===== src/rtl/mem_wb_stage.sv =====
// Memory/writeback stage: one instruction per handshake, variable-latency dmem port, byte-lane steering.
// Define MEM_WB_MISALIGN_TRAP_EN to retire misaligned loads/stores with a misalign pulse instead of accessing memory.

module mem_wb_lane #(
  parameter int NB   = 4,
  parameter int OW   = 2,
  parameter int LANE = 0
) (
  input  logic [OW-1:0]      i_st_off,
  input  logic [OW-1:0]      i_ld_off,
  input  logic [NB-1:0][7:0] i_st_src,
  input  logic [NB-1:0][7:0] i_ld_src,
  output logic [7:0]         o_st_byte,
  output logic [7:0]         o_ld_byte
);
  localparam logic [OW:0] L = (OW+1)'(LANE);
  logic [OW:0] w_st_idx, w_ld_idx;
  assign w_st_idx = L - {1'b0, i_st_off};
  assign w_ld_idx = L + {1'b0, i_ld_off};
  // A borrow/carry in the extra bit means the source byte falls outside the word.
  assign o_st_byte = w_st_idx[OW] ? 8'h00 : i_st_src[w_st_idx[OW-1:0]];
  assign o_ld_byte = w_ld_idx[OW] ? 8'h00 : i_ld_src[w_ld_idx[OW-1:0]];
endmodule

module mem_wb_stage #(
  parameter int XLEN = 32,
  parameter int RD_W = 5
) (
  input  logic              clk,
  input  logic              rst,
  input  logic              in_valid,
  output logic              in_ready,
  input  logic [6:0]        opcode,
  input  logic [2:0]        func3,
  input  logic              wb_reg,
  input  logic [RD_W-1:0]   rd_num,
  input  logic [XLEN-1:0]   alu_out,
  input  logic [XLEN-1:0]   rs2_data,
  output logic              dmem_req,
  output logic              dmem_we,
  output logic [XLEN-1:0]   dmem_addr,
  output logic [XLEN/8-1:0] dmem_be,
  output logic [XLEN-1:0]   dmem_wdata,
  input  logic              dmem_ack,
  input  logic [XLEN-1:0]   dmem_rdata,
  output logic              wb_enable,
  output logic [RD_W-1:0]   wb_rd_num,
  output logic [XLEN-1:0]   wb_rd_data,
  output logic              done,
  output logic              misalign
);
  localparam int NB = XLEN/8;
  localparam int OW = $clog2(NB);
  localparam logic [6:0] OP_LOAD  = 7'b0000011;
  localparam logic [6:0] OP_STORE = 7'b0100011;

  typedef enum logic [1:0] {S_IDLE, S_MEM, S_WB} state_t;
  state_t r_state;

  logic                r_dmem_req, r_dmem_we;
  logic [XLEN-1:0]     r_dmem_addr, r_dmem_wdata;
  logic [NB-1:0]       r_dmem_be;
  logic                r_wb_enable, r_done;
  logic [RD_W-1:0]     r_wb_rd_num, r_rd;
  logic [XLEN-1:0]     r_wb_rd_data;
  logic                r_wb_reg, r_store;
  logic [2:0]          r_func3;
  logic [OW-1:0]       r_off;

  logic                w_accept, w_is_mem, w_is_store, w_misal;
  logic [OW-1:0]       w_off;
  logic [NB-1:0]       w_mask, w_be;
  logic [NB-1:0][7:0]  w_wdata, w_ld_shift;
  logic [XLEN-1:0]     w_ld_keep, w_ld_result;
  logic                w_ld_sign;

  function automatic logic [NB-1:0] size_mask(input logic [1:0] sz);
    case (sz)
      2'b00:   size_mask = NB'(1);
      2'b01:   size_mask = NB'(3);
      2'b10:   size_mask = NB'(15);
      default: size_mask = (XLEN == 64) ? '1 : NB'(15);
    endcase
  endfunction

  assign in_ready   = (r_state != S_MEM) && !rst;
  assign w_accept   = in_valid && in_ready;
  assign w_is_store = (opcode == OP_STORE);
  assign w_is_mem   = (opcode == OP_LOAD) || w_is_store;
  assign w_off      = alu_out[OW-1:0];
  assign w_mask     = size_mask(func3[1:0]);
  assign w_be       = w_mask << w_off;

  // Store data is steered at accept time; load data uses the captured offset.
  for (genvar g = 0; g < NB; g++) begin : g_lane
    mem_wb_lane #(.NB(NB), .OW(OW), .LANE(g)) u_lane (
      .i_st_off  (w_off),
      .i_ld_off  (r_off),
      .i_st_src  (rs2_data),
      .i_ld_src  (dmem_rdata),
      .o_st_byte (w_wdata[g]),
      .o_ld_byte (w_ld_shift[g])
    );
  end

  always_comb begin
    w_ld_keep = XLEN'(32'hFFFF_FFFF);
    w_ld_sign = w_ld_shift[3][7];
    case (r_func3[1:0])
      2'b00: begin w_ld_keep = XLEN'(8'hFF);   w_ld_sign = w_ld_shift[0][7]; end
      2'b01: begin w_ld_keep = XLEN'(16'hFFFF); w_ld_sign = w_ld_shift[1][7]; end
      2'b10: ;
      default: if (XLEN == 64) begin
        w_ld_keep = '1;
        w_ld_sign = w_ld_shift[NB-1][7];
      end
    endcase
    w_ld_result = (w_ld_shift & w_ld_keep) | ((w_ld_sign && !r_func3[2]) ? ~w_ld_keep : '0);
  end

`ifdef MEM_WB_MISALIGN_TRAP_EN
  function automatic logic [OW-1:0] align_bits(input logic [1:0] sz);
    case (sz)
      2'b00:   align_bits = '0;
      2'b01:   align_bits = OW'(1);
      2'b10:   align_bits = OW'(3);
      default: align_bits = (XLEN == 64) ? OW'(7) : OW'(3);
    endcase
  endfunction

  logic r_misalign;
  assign w_misal = w_is_mem && ((w_off & align_bits(func3[1:0])) != '0);

  always_ff @(posedge clk or posedge rst) begin
    if (rst) r_misalign <= 1'b0;
    else     r_misalign <= w_accept && w_misal;
  end
  assign misalign = r_misalign;
`else
  assign w_misal  = 1'b0;
  assign misalign = 1'b0;
`endif

  always_ff @(posedge clk or posedge rst) begin
    if (rst) begin
      r_state      <= S_IDLE;
      r_dmem_req   <= 1'b0;
      r_dmem_we    <= 1'b0;
      r_dmem_addr  <= '0;
      r_dmem_be    <= '0;
      r_dmem_wdata <= '0;
      r_wb_enable  <= 1'b0;
      r_done       <= 1'b0;
      r_wb_rd_num  <= '0;
      r_wb_rd_data <= '0;
      r_wb_reg     <= 1'b0;
      r_store      <= 1'b0;
      r_rd         <= '0;
      r_func3      <= '0;
      r_off        <= '0;
    end else begin
      r_done       <= 1'b0;
      r_wb_enable  <= 1'b0;
      r_wb_rd_num  <= '0;
      r_wb_rd_data <= '0;
      case (r_state)
        S_MEM: if (dmem_ack) begin
          r_state      <= S_WB;
          r_dmem_req   <= 1'b0;
          r_dmem_we    <= 1'b0;
          r_dmem_addr  <= '0;
          r_dmem_be    <= '0;
          r_dmem_wdata <= '0;
          r_done       <= 1'b1;
          r_wb_enable  <= r_wb_reg && (r_rd != '0) && !r_store;
          r_wb_rd_num  <= r_rd;
          r_wb_rd_data <= r_store ? '0 : w_ld_result;
        end
        default: if (w_accept) begin
          r_wb_reg <= wb_reg;
          r_rd     <= rd_num;
          r_func3  <= func3;
          r_off    <= w_off;
          r_store  <= w_is_store;
          if (w_is_mem && !w_misal) begin
            r_state      <= S_MEM;
            r_dmem_req   <= 1'b1;
            r_dmem_we    <= w_is_store;
            r_dmem_addr  <= {alu_out[XLEN-1:OW], {OW{1'b0}}};
            r_dmem_be    <= w_be;
            r_dmem_wdata <= w_wdata;
          end else begin
            // ALU ops and trapped misaligned accesses retire directly.
            r_state      <= S_WB;
            r_done       <= 1'b1;
            r_wb_enable  <= !w_is_mem && wb_reg && (rd_num != '0);
            r_wb_rd_num  <= rd_num;
            r_wb_rd_data <= w_is_mem ? '0 : alu_out;
          end
        end else begin
          r_state <= S_IDLE;
        end
      endcase
    end
  end

  assign dmem_req   = r_dmem_req;
  assign dmem_we    = r_dmem_we;
  assign dmem_addr  = r_dmem_addr;
  assign dmem_be    = r_dmem_be;
  assign dmem_wdata = r_dmem_wdata;
  assign wb_enable  = r_wb_enable;
  assign wb_rd_num  = r_wb_rd_num;
  assign wb_rd_data = r_wb_rd_data;
  assign done       = r_done;
endmodule


===== config.mk =====
export PLATFORM = ihp-sg13g2
export DESIGN_NAME = mem_wb_stage
export DESIGN_NICKNAME = d
export VERILOG_FILES = /design/src/rtl/mem_wb_stage.sv
export SDC_FILE = /design/constraint.sdc
export NUM_CORES = 1
export LEC_CHECK = 0
export ABC_CLOCK_PERIOD_IN_PS = 4500
export BUFFER_PORTS_ARGS = -buffer_cell sg13g2_buf_1
export CAP_MARGIN = 10
export CORE_UTILIZATION = 40
export CTS_BUF_LIST = sg13g2_buf_16
export DETAILED_ROUTE_END_ITERATION = 6
export HOLD_SLACK_MARGIN = 0.05
export SLEW_MARGIN = 5
export SYNTH_ARGS = -nofsm -noshare
export SYNTH_HDL_FRONTEND = slang
export SYNTH_HIERARCHICAL = 1
export SYNTH_SLANG_ARGS = --single-unit

===== constraint.sdc =====
create_clock -name clk -period 4.5 [get_ports clk]
set_input_delay 0.45 -clock clk [delete_from_list [all_inputs] [get_ports clk]]
set_output_delay 0.45 -clock clk [all_outputs]
set_load 0.02 [all_outputs]

Word-level counts from Yosys, hierarchy flattened
Cells that the tools add are included.
- add/sub/neg operators: 7
- multipliers: 0
- div/mod/pow operators: 0
- $lt $le $gt $ge: 8
- eq/ne operators: 7
- shift operators: 1
- multiplexer cells: 66
- bitwise gates (word level): 4
- reductions and logical operators: 20
- operators with widths (kind ; number):
    $mux W32 ; 13
    $bmux W8 S2 ; 8
    $mux W8 ; 15
    $pmux W32 S2 ; 1
    $and A32 B32 Y32 ; 1
    $not A32 Y32 ; 1
    $or A32 B32 Y32 ; 1
    $lt A2 B3 Y1 const B ; 8
    $mux W5 ; 4
    $mux W4 ; 4
    $mux W1 ; 15
    $reduce_bool A5 Y1 ; 2
    $mux W2 ; 4
    $pmux W4 S2 ; 1
    $eq A7 B2 Y1 const B ; 1
    $eq A7 B6 Y1 const B ; 1
    $logic_and A1 B1 Y1 ; 7
    $add A2 B2 Y3 const A ; 2
    $eq A2 B1 Y1 const B ; 3
    $sub A1 B2 Y3 const A ; 2
    $sub A2 B2 Y3 const A ; 2
    $logic_not A1 Y1 ; 4
    $logic_not A2 Y1 ; 2
    $reduce_bool A2 Y1 ; 2
    9 further kinds ; 9
- flip-flop bits (word level): 123
- bits in latches: 0
- RAM bits: 0
- bits in read-only memories: 0
- input bits: 116
- memories: 0

Depth between registers and ports, before layout
Gate-level depths: netlist of the first run.
- depth in word-level cells: 11
- depth in mapped cells: 9
- depth with buffers taken out: 6

Hierarchy
Netlist of the first run, hierarchy kept.
- by module, submodules not included (module ; times used ; cells each ; area each (µm²)):
    mem_wb_stage ; 1 ; 444 ; 9984.6
    mem_wb_lane (g_lane[1].u_lane ...) ; 2 ; 52 ; 682.2
    mem_wb_lane (g_lane[0].u_lane ...) ; 2 ; 19 ; 442.7

Least setup slack after synthesis of the first run
No wires, ideal clock.
- path kind: input port to flip-flop
- start: in rst
- end: reg r_dmem_be[2], in the netlist dmem_be[2]
- arrival time: 3.100 ns
- setup slack: 1.278 ns
- stages: 7
- buffers on the path: 3
- cells stage by stage: inv_1 -> nand3_1 -> buf_2 -> nor2_2 -> buf_8 -> buf_16 -> mux2_1
- cells in the longest elaborated chain, start to end: 5
- RTL lines (item ; line ; text):
    start: declaration ; 30 ; input logic rst,
    $logic_not A1 Y1 (no source line) ; -- ;
    $logic_and A1 B1 Y1 ; 86 ; assign in_ready = (r_state != S_MEM) && !rst;
    $logic_and A1 B1 Y1 ; 87 ; assign w_accept = in_valid && in_ready;
    $reduce_bool A2 Y1 (no source line) ; -- ;
    $reduce_and A3 Y1 (no source line) ; -- ;
    end signal: assignment ; 190 ; r_dmem_be <= w_be;
    end: declaration ; 62 ; logic [NB-1:0] r_dmem_be;
Every way passes these cells.
A chain may end at the register's enable or synchronous reset.

Worst setup path in the final report of the first run
- start: reg r_state[1]
- end: reg r_dmem_be[0], in the netlist dmem_be[0]
- cells in the longest elaborated chain, start to end: 5
- elaborated cells on any way between the ends: 9
- classes of those cells: 3 x eq/ne; 1 x mux; 5 x reduce/logical
- RTL lines (item ; line ; text):
    start: declaration ; 58 ; state_t r_state;
    start signal: assignment ; 146 ; r_state <= S_IDLE;
    start signal: assignment ; 168 ; r_state <= S_WB;
    start signal: assignment ; 186 ; r_state <= S_MEM;
    $ne A2 B1 Y1 ; 86 ;
    $logic_and A1 B1 Y1 ; 86 ;
    $logic_and A1 B1 Y1 ; 87 ;
    $reduce_bool A2 Y1 (no source line) ; -- ;
    $reduce_and A3 Y1 (no source line) ; -- ;
Several ways; a longest one is shown, not always the timed one.

==> impl_metrics.csv, run 1 <==
group,metric,value,unit
run_status,status,"finished, violations left",
run_status,violations,"max-fanout violations",
yosys,synth_common_cells,"121 x dfrbpq_1, 99 x mux2_1, 98 x and2_1",
worst_hold_path,hold_path_class,"reg2reg",
yosys,yosys-top-cells-area,"dfrbpq_1 48%, mux2_1 15%, and2_1 7.3%",
placement,portBuffers,223,
layout,seqCellArea,5930,um^2
cts,cts.sinks,121,
detailed_routing,drt-total-wl,28700,um
detailed_routing,vias,5232,
grt,grt_pass1_wl,43300,um
layout,fin_nets,1006,
grt,grt_pass1_vias,5812,
run,max_cap_violations,0,
yosys,netlist_area,12200,um^2
sta,holdWs,0.309,ns
yosys,synthMostInstantiatedCell,"dfrbpq_1",
floorplan,start_util,0.413,
sta,fin_crit_sh,0.426,
layout,layout-drive-gt1-share,0.0737,
sta,fin_skew,0.00890,ns
setup_path,worst_setup_path_end_kind,"flop",
layout,multi_input_area,5340,um^2
floorplan,rows,45,
detailed_routing,drt_pass1_iterations,4,
layout,antennaDiodeCount,0,
power_and_ir_drop,power_frac_seq,0.394,
power_and_ir_drop,power_frac_comb,0.085,
grt,grt_usage,0.0875,
cts,postCtsHoldBufs,0,
power_and_ir_drop,p_switching,707,uW
floorplan,fp.dieW,210,um
sta,rsz0062_at_grt,"no",
cts,htree_levels,5,
placement,place_congestion,0.597,
cts,cts_max_path_buffers,3,
floorplan,tapCellCount,0,
setup_path,cp.required,4.66,ns
placement,dp_hpwl,23200,um
yosys,synth_cell_types,29,
setup_path,crit_path_start_kind,"flop",
power_and_ir_drop,sw_frac_of_total,0.177,
grt,antenna_found_initial,0,
cts,cts_tree,"built",
sta,worstMarginPinSlew,0.348,ns
sta,drv_slew,0,
cts,clk_pin_slew,0.02,ns
grt,grt_max_degree,17,
sta,tns,0,ns
floorplan,io_pins,227,
sta,fin_crit,1.92,ns
detailed_routing,wl_per_cell,32.0,um
sta,hold_violations,0,
placement,place_area,13500,um^2
yosys,avgSynthCellArea,20.9,um^2
layout,area_delta_synth_final,28.7,%
yosys,synthCells,586,
yosys,ys_seq_area_frac,0.485,
detailed_routing,drc,0,
detailed_routing,drtIter0Drc,164,
grt,grt.overflow.total,0,
detailed_routing,drtAntennaViolNets,0,
cts,cts-root-buf,"buf_16",
power_and_ir_drop,p_leak,995,nW
setup_path,critical_path.max_fanout,8,
floorplan,core,29600,um^2
sta,slew_headroom,0.861,
layout,fillers,1598,
yosys,yosys.area.top_type,"dfrbpq_1",
cts,cts_resized,0,
floorplan,dieArea,44100,um^2
yosys,synthFlopType,"dfrbpq_1",
yosys,synth_top_area_share,0.485,
yosys,ys.warnings.count,7,
sta,setup_violations,0,
cts,postCtsSetupBuffers,0,
power_and_ir_drop,p_per_area,254,nW/um^2
sta,fmax,0.521,GHz
power_and_ir_drop,ir_worst_vdd,7.01,mV
power_and_ir_drop,internal_power,3.29,mW
cts,worstSkewPairLatency,0.29,ns
power_and_ir_drop,p_clk_frac,0.521,
layout,design_area,15700,um^2
cts,numCtsBuffers,49,
yosys,ys_ff_latch,121,
sta,drv_fanout,1,
setup_path,critPathKind,"reg2reg",
setup_path,worstPathArrival,2.08,ns
floorplan,die_y,210,um
detailed_routing,via_per_inst,5.85,
worst max-delay path, stage by stage (launching register included):
cell      delay [ns]
dfrbpq_1        0.19
nand2b_1        0.11
nand3_1         0.32
nor2_2          0.28
buf_1           0.22
buf_1           0.20
buf_1           0.25
mux2_1          0.21
power groups by stage:
stage          Sequential, mW  Combinational [mW]  Clock [mW]
2_1_floorplan            1.62               0.219           0
3_3_place_gp             1.58               0.339           0
3_5_place_dp             1.58               0.340           0
4_1_cts                  1.57               0.342        2.10
5_1_grt                  1.58               0.370        2.16
6_report                 1.57               0.340        2.09
cell usage in the layout, fill, tap and decap left out, types with 13 or more instances in the layout:
cell	Yosys	layout
a21o_1	38	38
a21oi_1	41	41
and2_1	98	98
buf_1	21	300
buf_16	13	49
dfrbpq_1	121	121
mux2_1	99	99
mux4_1	16	16
nand2_1	33	33
nand2b_1	20	20
nor2b_1	17	17
o21ai_1	13	13
path summary, 6_finish.rpt:
| path | cells after the start | slack (ns) | to | from |
|---|---|---|---|---|
| worst max-delay path | 7 | 2.58 | dmem_be[0] | r_state[1] |
| worst min-delay path | 2 | 0.31 | wb_enable | r_wb_reg |
| worst max register to register | 7 | 2.58 | dmem_be[0] | r_state[1] |
| worst min register to register | 2 | 0.31 | wb_enable | r_wb_reg |
| max in group asynchronous | 7 | 2.82 | dmem_addr[11] | rst |
| min in group asynchronous | 3 | 0.66 | dmem_wdata[3] | rst |
through the flow:
stage / worst slack [ns] / cells / power (mW) / util
floorplan: 1.28 / 588 / 1.84 / -
global placement: 2.31 / 839 / 1.92 / 0.455
detailed placement: 2.27 / 839 / 1.92 / 0.455
CTS: 2.57 / 895 / 4.02 / 0.531
global route: 2.42 / 895 / 4.11 / 0.531
finish: 2.58 / 895 / 4.00 / 0.531
area by class of cell:
cell class | count | area share
clock inverters | 7 | 0.00242
inverters | 3 | 0.00104
repair buffers | 300 | 0.138
tie cells | 3 | 0.00138
flip-flops and latches | 121 | 0.377
multi-input cells | 412 | 0.339
clock buffers | 49 | 0.141
cells by family (layout without fill, tap and decap cells):
family	Yosys count	in the layout	synth area share
AO/OA/AOI/OAI	92	92	0.0795
buffers and inverters	52	359	0.0787
flip-flops	121	121	0.485
multiplexers	127	127	0.216
other	1	3	0.000593
AND/OR/NAND/NOR	193	193	0.140
layer usage:
metal	global-route usage	vias up	wire [um]
Metal1	-	2746	-
Metal2	0.202	2428	14000
Metal3	0.153	58	14300
Metal4	0	0	381
Metal5	0	-	0
Note: power is estimated with default switching activity, not from simulation.
==> run 2, diff against run 1 <==
--- a/config.mk
+++ b/config.mk
@@ -5,7 +5,8 @@
 export SDC_FILE = /design/constraint.sdc
 export NUM_CORES = 1
 export LEC_CHECK = 0
-export ABC_CLOCK_PERIOD_IN_PS = 4500
+export ABC_AREA = 1
+export ABC_CLOCK_PERIOD_IN_PS = 2000
 export BUFFER_PORTS_ARGS = -buffer_cell sg13g2_buf_1
 export CAP_MARGIN = 10
 export CORE_UTILIZATION = 40
==> constraint.sdc (replaced) <==
create_clock -name clk -period 2 [get_ports clk]
set_input_delay 0.2 -clock clk [delete_from_list [all_inputs] [get_ports clk]]
set_output_delay 0.2 -clock clk [all_outputs]
set_load 0.02 [all_outputs]
==> run 2 against run 1 <==
  * The run still ends with max-fanout violations unresolved
  * Sequential power rose by 130%
  * Sequential share of layout area decreased by 2.1 points
  * Fmax up 27%
  * Sequential cell count unchanged
  * Critical path depth increased by 1
  * First-iteration DRC count rose to 2.6 times the previous value
  * Clock-buffer cell count stayed put
  * Total power increased by 120%
  * Global-route usage rose by 1.0 points
  * Die area up 3.6%
  * Critical path type unchanged
  * Critical endpoint is now dmem_wdata[19]
  * Largest cell class unchanged
  * Largest power group unchanged
==> impl_metrics.csv, run 2 <==
group,metric,value,unit
detailed_routing,via_per_inst,5.54,
setup_path,r2r_start,"r_state[0]",
setup_path,rrSetupSlack,0.49,ns
layout,layout_common_cells,"349 x nand2_1, 320 x buf_1, 124 x nand3_1",
floorplan,die_y,214,um
run_status,violations,"max-fanout violations",
yosys,netlist_area,12800,um^2
placement,place_area,14400,um^2
cts,cts.sinks,121,
sta,slew_headroom,0.866,
floorplan,io_pins,227,
floorplan,dieArea,45600,um^2
floorplan,tapCellCount,0,
detailed_routing,drtIter0Drc,422,
run,max_cap_violations,0,
power_and_ir_drop,p_per_area,539,nW/um^2
yosys,avgSynthCellArea,13.7,um^2
floorplan,core,31000,um^2
cts,cts_tree,"built",
sta,rsz0062_at_grt,"no",
placement,portBuffers,223,
cts,cts-root-buf,"buf_16",
cts,htree_levels,5,
worst_hold_path,hold_path_class,"in2reg",
yosys,ys.warnings.count,7,
detailed_routing,wl_per_cell,26.6,um
layout,antennaDiodeCount,0,
sta,setup_violations,0,
layout,layout-drive-gt1-share,0.0721,
cts,cts_max_path_buffers,3,
grt,grt_pass1_vias,7153,
cts,postCtsSetupBuffers,0,
yosys,synthCells,934,
yosys,yosys.area.top_type,"dfrbpq_1",
floorplan,fp.dieW,214,um
grt,grt_pass1_wl,50200,um
placement,dp_hpwl,27300,um
cts,worstSkewPairLatency,0.29,ns
sta,fin_crit_sh,0.757,
yosys,synth_common_cells,"349 x nand2_1, 124 x nand3_1, 121 x dfrbpq_1",
floorplan,rows,46,
setup_path,r2r-end,"dmem_wdata[19]",
layout,fin_nets,1373,
placement,place_congestion,0.550,
layout,area_delta_synth_final,30.6,%
setup_path,worst_setup_path_end_kind,"flop",
worst_hold_path,min_from,"alu_out[17]",
cts,postCtsHoldBufs,0,
layout,design_area,16700,um^2
sta,fin_crit,1.51,ns
setup_path,critPathKind,"reg2reg",
setup_path,cp.required,2.16,ns
detailed_routing,drt-total-wl,33500,um
yosys,ys_ff_latch,121,
sta,drv_slew,0,
setup_path,critical_path.max_fanout,8,
yosys,synth_top_area_share,0.464,
layout,seqCellArea,5930,um^2
run_status,status,"finished, violations left",
yosys,yosys-top-cells-area,"dfrbpq_1 46%, nand2_1 20%, nand3_1 8.8%",
layout,final_common_cell,"nand2_1",
sta,tns,0,ns
sta,fin_skew,0.00643,ns
setup_path,crit_path_start_kind,"flop",
cts,numCtsBuffers,49,
worst_hold_path,hold_end,"dmem_addr[17]",
grt,grt.overflow.total,0,
detailed_routing,vias,6988,
layout,multi_input_area,5590,um^2
cts,cts_resized,0,
floorplan,start_util,0.412,
sta,drv_fanout,1,
layout,fillers,1842,
sta,worstMarginPinSlew,0.336,ns
setup_path,worstPathArrival,1.67,ns
sta,hold_violations,0,
worst_hold_path,min_path_cells,3,
sta,fmax,0.661,GHz
grt,grt_max_degree,17,
yosys,ys_seq_area_frac,0.464,
detailed_routing,drt_pass1_iterations,4,
power_and_ir_drop,ir_worst_vdd,31.2,mV
detailed_routing,drtAntennaViolNets,0,
power_and_ir_drop,p_leak,990,nW
yosys,synth_cell_types,29,
sta,holdWs,0.0930,ns
yosys,synthFlopType,"dfrbpq_1",
grt,antenna_found_initial,0,
setup_path,rr_worst_depth,8,
grt,grt_usage,0.0978,
yosys,synthMostInstantiatedCell,"nand2_1",
detailed_routing,drc,0,
cts,clk_pin_slew,0.02,ns
[run 2: cell count changes in the layout (fill, tap and decap cells not counted), moves of 37 or more]
| cell | previous run | this run |
|---|---|---|
| and2_1 | 98 | 0 |
| mux2_1 | 99 | 2 |
| o21ai_1 | 13 | 54 |
| a21o_1 | 38 | 1 |
| nand3_1 | 2 | 124 |
| inv_1 | 10 | 71 |
| nand2_1 | 33 | 349 |
[run 2: worst max-delay path, stage by stage, from the launching register on]
cell,delay [ns]
dfrbpq_1,0.16
inv_1,0.04
nor2_2,0.07
nor3_2,0.27
nand2_1,0.35
buf_1,0.20
buf_1,0.18
nand3_1,0.06
nand2_1,0.06
[run 2: layout make-up]
type,instances,share of cell area
Clock buffer,49,0.133
Clock inverter,7,0.00229
Inverter,74,0.0280
Multi-Input combinational cell,681,0.335
Sequential cell,121,0.356
Tie cell,3,0.00131
Timing Repair Buffer,327,0.144
[run 2: cells by family (layout without fill, tap and decap cells)]
family / count (synthesis) / after routing / synth area share
AOI/OAI and AO/OA: 103 / 103 / 0.0747
buffers and inverters: 131 / 457 / 0.0971
DFF: 121 / 121 / 0.464
muxes: 2 / 2 / 0.00284
other: 1 / 3 / 0.000569
and+or+nand+nor: 576 / 576 / 0.360
[run 2: worst max-delay path by stage]
| stage | startpoint | endpoint | slack (ns) | cells after the start |
|---|---|---|---|---|
| after detailed placement | rst | dmem_wdata[7] | 0.41 | 7 |
| final | r_state[0] | dmem_wdata[19] | 0.49 | 8 |
| after CTS | r_state[0] | dmem_wdata[7] | 0.43 | 8 |
| after global placement | rst | dmem_wdata[7] | 0.45 | 7 |
| after global routing | r_state[0] | dmem_wdata[19] | 0.30 | 8 |
| after floorplan | rst | dmem_addr[10] | 0.53 | 1 |
[run 2: per-stage QoR]
step | cells | utilization | total power, mW | worst slack (ns)
2_1_floorplan | 936 | - | 4.05 | 0.531
3_3_place_gp | 1206 | 0.465 | 4.29 | 0.449
3_5_place_dp | 1206 | 0.465 | 4.30 | 0.407
4_1_cts | 1262 | 0.538 | 9.01 | 0.425
5_1_grt | 1262 | 0.538 | 9.23 | 0.304
6_report | 1262 | 0.538 | 8.99 | 0.486
[run 2: metal layers]
metal	up-vias	track usage	part of all wire	wire [um]
Metal1	3727	-	-	-
Metal2	3150	0.244	0.53	17700
Metal3	111	0.154	0.45	15000
Metal4	0	0.00204	0.026	867
Metal5	-	0	0	0
[run 2: report_power, final]
part	switching (mW)	total (mW)	internal (mW)
sequential	0.0558	3.54	3.48
combinational	0.487	0.744	0.257
clock	1.16	4.71	3.55
==> run 3, diff against run 2 <==
--- a/config.mk
+++ b/config.mk
@@ -6,7 +6,7 @@
 export NUM_CORES = 1
 export LEC_CHECK = 0
 export ABC_AREA = 1
-export ABC_CLOCK_PERIOD_IN_PS = 2000
+export ABC_CLOCK_PERIOD_IN_PS = 1500
 export BUFFER_PORTS_ARGS = -buffer_cell sg13g2_buf_1
 export CAP_MARGIN = 10
 export CORE_UTILIZATION = 40
==> constraint.sdc (replaced) <==
create_clock -name clk -period 1.5 [get_ports clk]
set_input_delay 0.15 -clock clk [delete_from_list [all_inputs] [get_ports clk]]
set_output_delay 0.15 -clock clk [all_outputs]
set_load 0.02 [all_outputs]
==> run 3 against run 2 <==
  * The run still ends with max-fanout violations unresolved
  * Combinational power increased by 42%
  * Clock skew increased by 0.021 ns
  * Sequential power increased by 33%
  * Via count increased by 3.0%
  * First-iteration DRC count decreased by 7.8%
  * Sequential share of layout area decreased by 1.6 points
  * Non-clock buffer count increased by 54
  * Critical endpoint is now wb_rd_data[26]
  * Largest power group unchanged
==> impl_metrics.csv, run 3 (synthesized netlist as in run 2, its figures left out) <==
group,metric,value,unit
floorplan,tapCellCount,0,
run_status,status,"finished, violations left",
layout,area_delta_synth_final,36.8,%
detailed_routing,drt-total-wl,33900,um
layout,fin_nets,1427,
sta,drv_slew,0,
grt,grt_max_degree,17,
layout,layout_common_cells,"347 x nand2_1, 326 x buf_1, 124 x nand3_1",
sta,setup_violations,0,
floorplan,io_pins,227,
cts,numCtsBuffers,49,
sta,hold_violations,0,
detailed_routing,wl_metal2,18100,um
sta,fin_skew,0.0272,ns
detailed_routing,via_per_inst,5.47,
sta,tns,0,ns
worst_hold_path,min_path_cells,3,
setup_path,crit_path_start_kind,"flop",
layout,antennaDiodeCount,0,
sta,slew_headroom,0.900,
power_and_ir_drop,p_per_area,690,nW/um^2
setup_path,rrSetupSlack,0.16,ns
power_and_ir_drop,ir_worst_vdd,18.3,mV
placement,dp_hpwl,27100,um
setup_path,r2r-end,"wb_rd_data[26]",
sta,worstMarginPinSlew,0.250,ns
setup_path,critPathKind,"reg2reg",
setup_path,r2r_start,"r_off[0]",
layout,layout-drive-gt1-share,0.0775,
sta,fin_crit,1.34,ns
cts,worstSkewPairLatency,0.30,ns
detailed_routing,drtIter0Drc,389,
power_and_ir_drop,sw_frac_of_total,0.188,
run_status,violations,"max-fanout violations",
placement,place_congestion,0.564,
grt,grt_pass1_wl,51000,um
floorplan,fp.dieW,214,um
cts,clk_pin_slew,0.02,ns
setup_path,worstPathArrival,1.51,ns
worst_hold_path,hold_path_class,"in2reg",
worst_hold_path,min_from,"opcode[5]",
setup_path,worst_setup_path_end_kind,"flop",
sta,fmax,0.746,GHz
layout,fillers,1760,
detailed_routing,wl_per_cell,25.7,um
grt,grt_usage,0.0987,
floorplan,core,31000,um^2
setup_path,critical_path.max_fanout,8,
cts,cts-root-buf,"buf_16",
detailed_routing,wl_metal4,943,um
cts,cts_tree,"built",
grt,grt_pass1_vias,7265,
floorplan,dieArea,45600,um^2
cts,htree_levels,5,
detailed_routing,metal3_length,14800,um
sta,fin_crit_sh,0.894,
power_and_ir_drop,power_frac_comb,0.088,
placement,portBuffers,223,
detailed_routing,drt_pass1_iterations,4,
worst_hold_path,hold_end,"r_store",
grt,antenna_found_initial,0,
cts,cts_max_path_buffers,3,
detailed_routing,vias,7198,
sta,drv_fanout,1,
placement,place_inst,1218,
floorplan,die_y,214,um
power_and_ir_drop,internal_power,9.78,mW
floorplan,rows,46,
sta,rsz0062_at_grt,"no",
floorplan,start_util,0.412,
power_and_ir_drop,p_clk_frac,0.520,
power_and_ir_drop,power_frac_seq,0.392,
grt,grt.overflow.total,0,
cts,cts.sinks,121,
power_and_ir_drop,p_leak,962,nW
layout,final_common_cell,"nand2_1",
detailed_routing,drc,0,
setup_path,rr_worst_depth,10,
power_and_ir_drop,p_switching,2.27,mW
detailed_routing,drtAntennaViolNets,0,
layout,final_cells,1316,
setup_path,cp.required,1.67,ns
run,max_cap_violations,0,
-- run 3: layout make-up --
class / instances / area [um^2] / share of cell area
repair buffers: 381 / 3190 / 0.183
clock buffers: 49 / 2220 / 0.127
flip-flops and latches: 121 / 5930 / 0.339
inverters: 74 / 466 / 0.0267
tie cells: 3 / 21.8 / 0.00125
multi-input cells: 681 / 5600 / 0.321
clock inverters: 7 / 38.1 / 0.00218
-- run 3: worst max path at each step --
stage | startpoint | endpoint | cells past startpoint
after floorplan | rst | dmem_addr[10] | 1
after global placement | r_state[0] | wb_rd_data[2] | 8
after detailed placement | r_state[0] | wb_rd_data[5] | 8
after CTS | r_state[0] | wb_rd_data[2] | 8
after global routing | r_off[0] | wb_rd_data[30] | 10
final | r_off[0] | wb_rd_data[26] | 10
-- run 3: through the flow --
stage	area [um^2]	setup slack (ns)	util	hold WS [ns]	power [mW]
floorplan	12800	0.0808	-	0.249	5.40
global placement	14500	0.154	0.469	0.277	5.73
detailed placement	14500	0.157	0.469	0.280	5.74
CTS	17300	0.159	0.557	0.0530	12.1
global route	17500	0.0220	0.564	0.0552	12.4
finish	17500	0.159	0.564	0.0663	12.0
-- run 3: repair_timing --
action,4_1_cts,5_1_grt
hold endpoints to repair,50,17
gates resized for setup,0,2
endpoints found under the setup margin,0,9
hold buffers,28,11
setup buffers,0,3
-- run 3: layer usage --
metal / track usage / up-vias / share of wire
Metal1: - / 3832 / -
Metal2: 0.248 / 3240 / 0.53
Metal3: 0.155 / 124 / 0.44
Metal4: 0.00223 / 2 / 0.028
Metal5: 0 / - / 0.00035
-- run 3: power groups by stage --
stage	Clock [mW]	Combinational [mW]	Sequential [mW]
after global routing	6.51	1.18	4.74
after floorplan	0	0.566	4.84
after CTS	6.31	1.04	4.72
after detailed placement	0	0.992	4.75
final	6.27	1.06	4.72
after global placement	0	0.986	4.74
-- run 3: worst max-delay path, cell delays in order, from the launching register on --
cell      delay (ns)
dfrbpq_1        0.30
buf_1           0.17
a21oi_1         0.08
a22oi_1         0.13
nand2_1         0.08
nand2_1         0.05
nand2_1         0.06
buf_1           0.17
o21ai_1         0.07
nand2_1         0.08
nand2_1         0.04
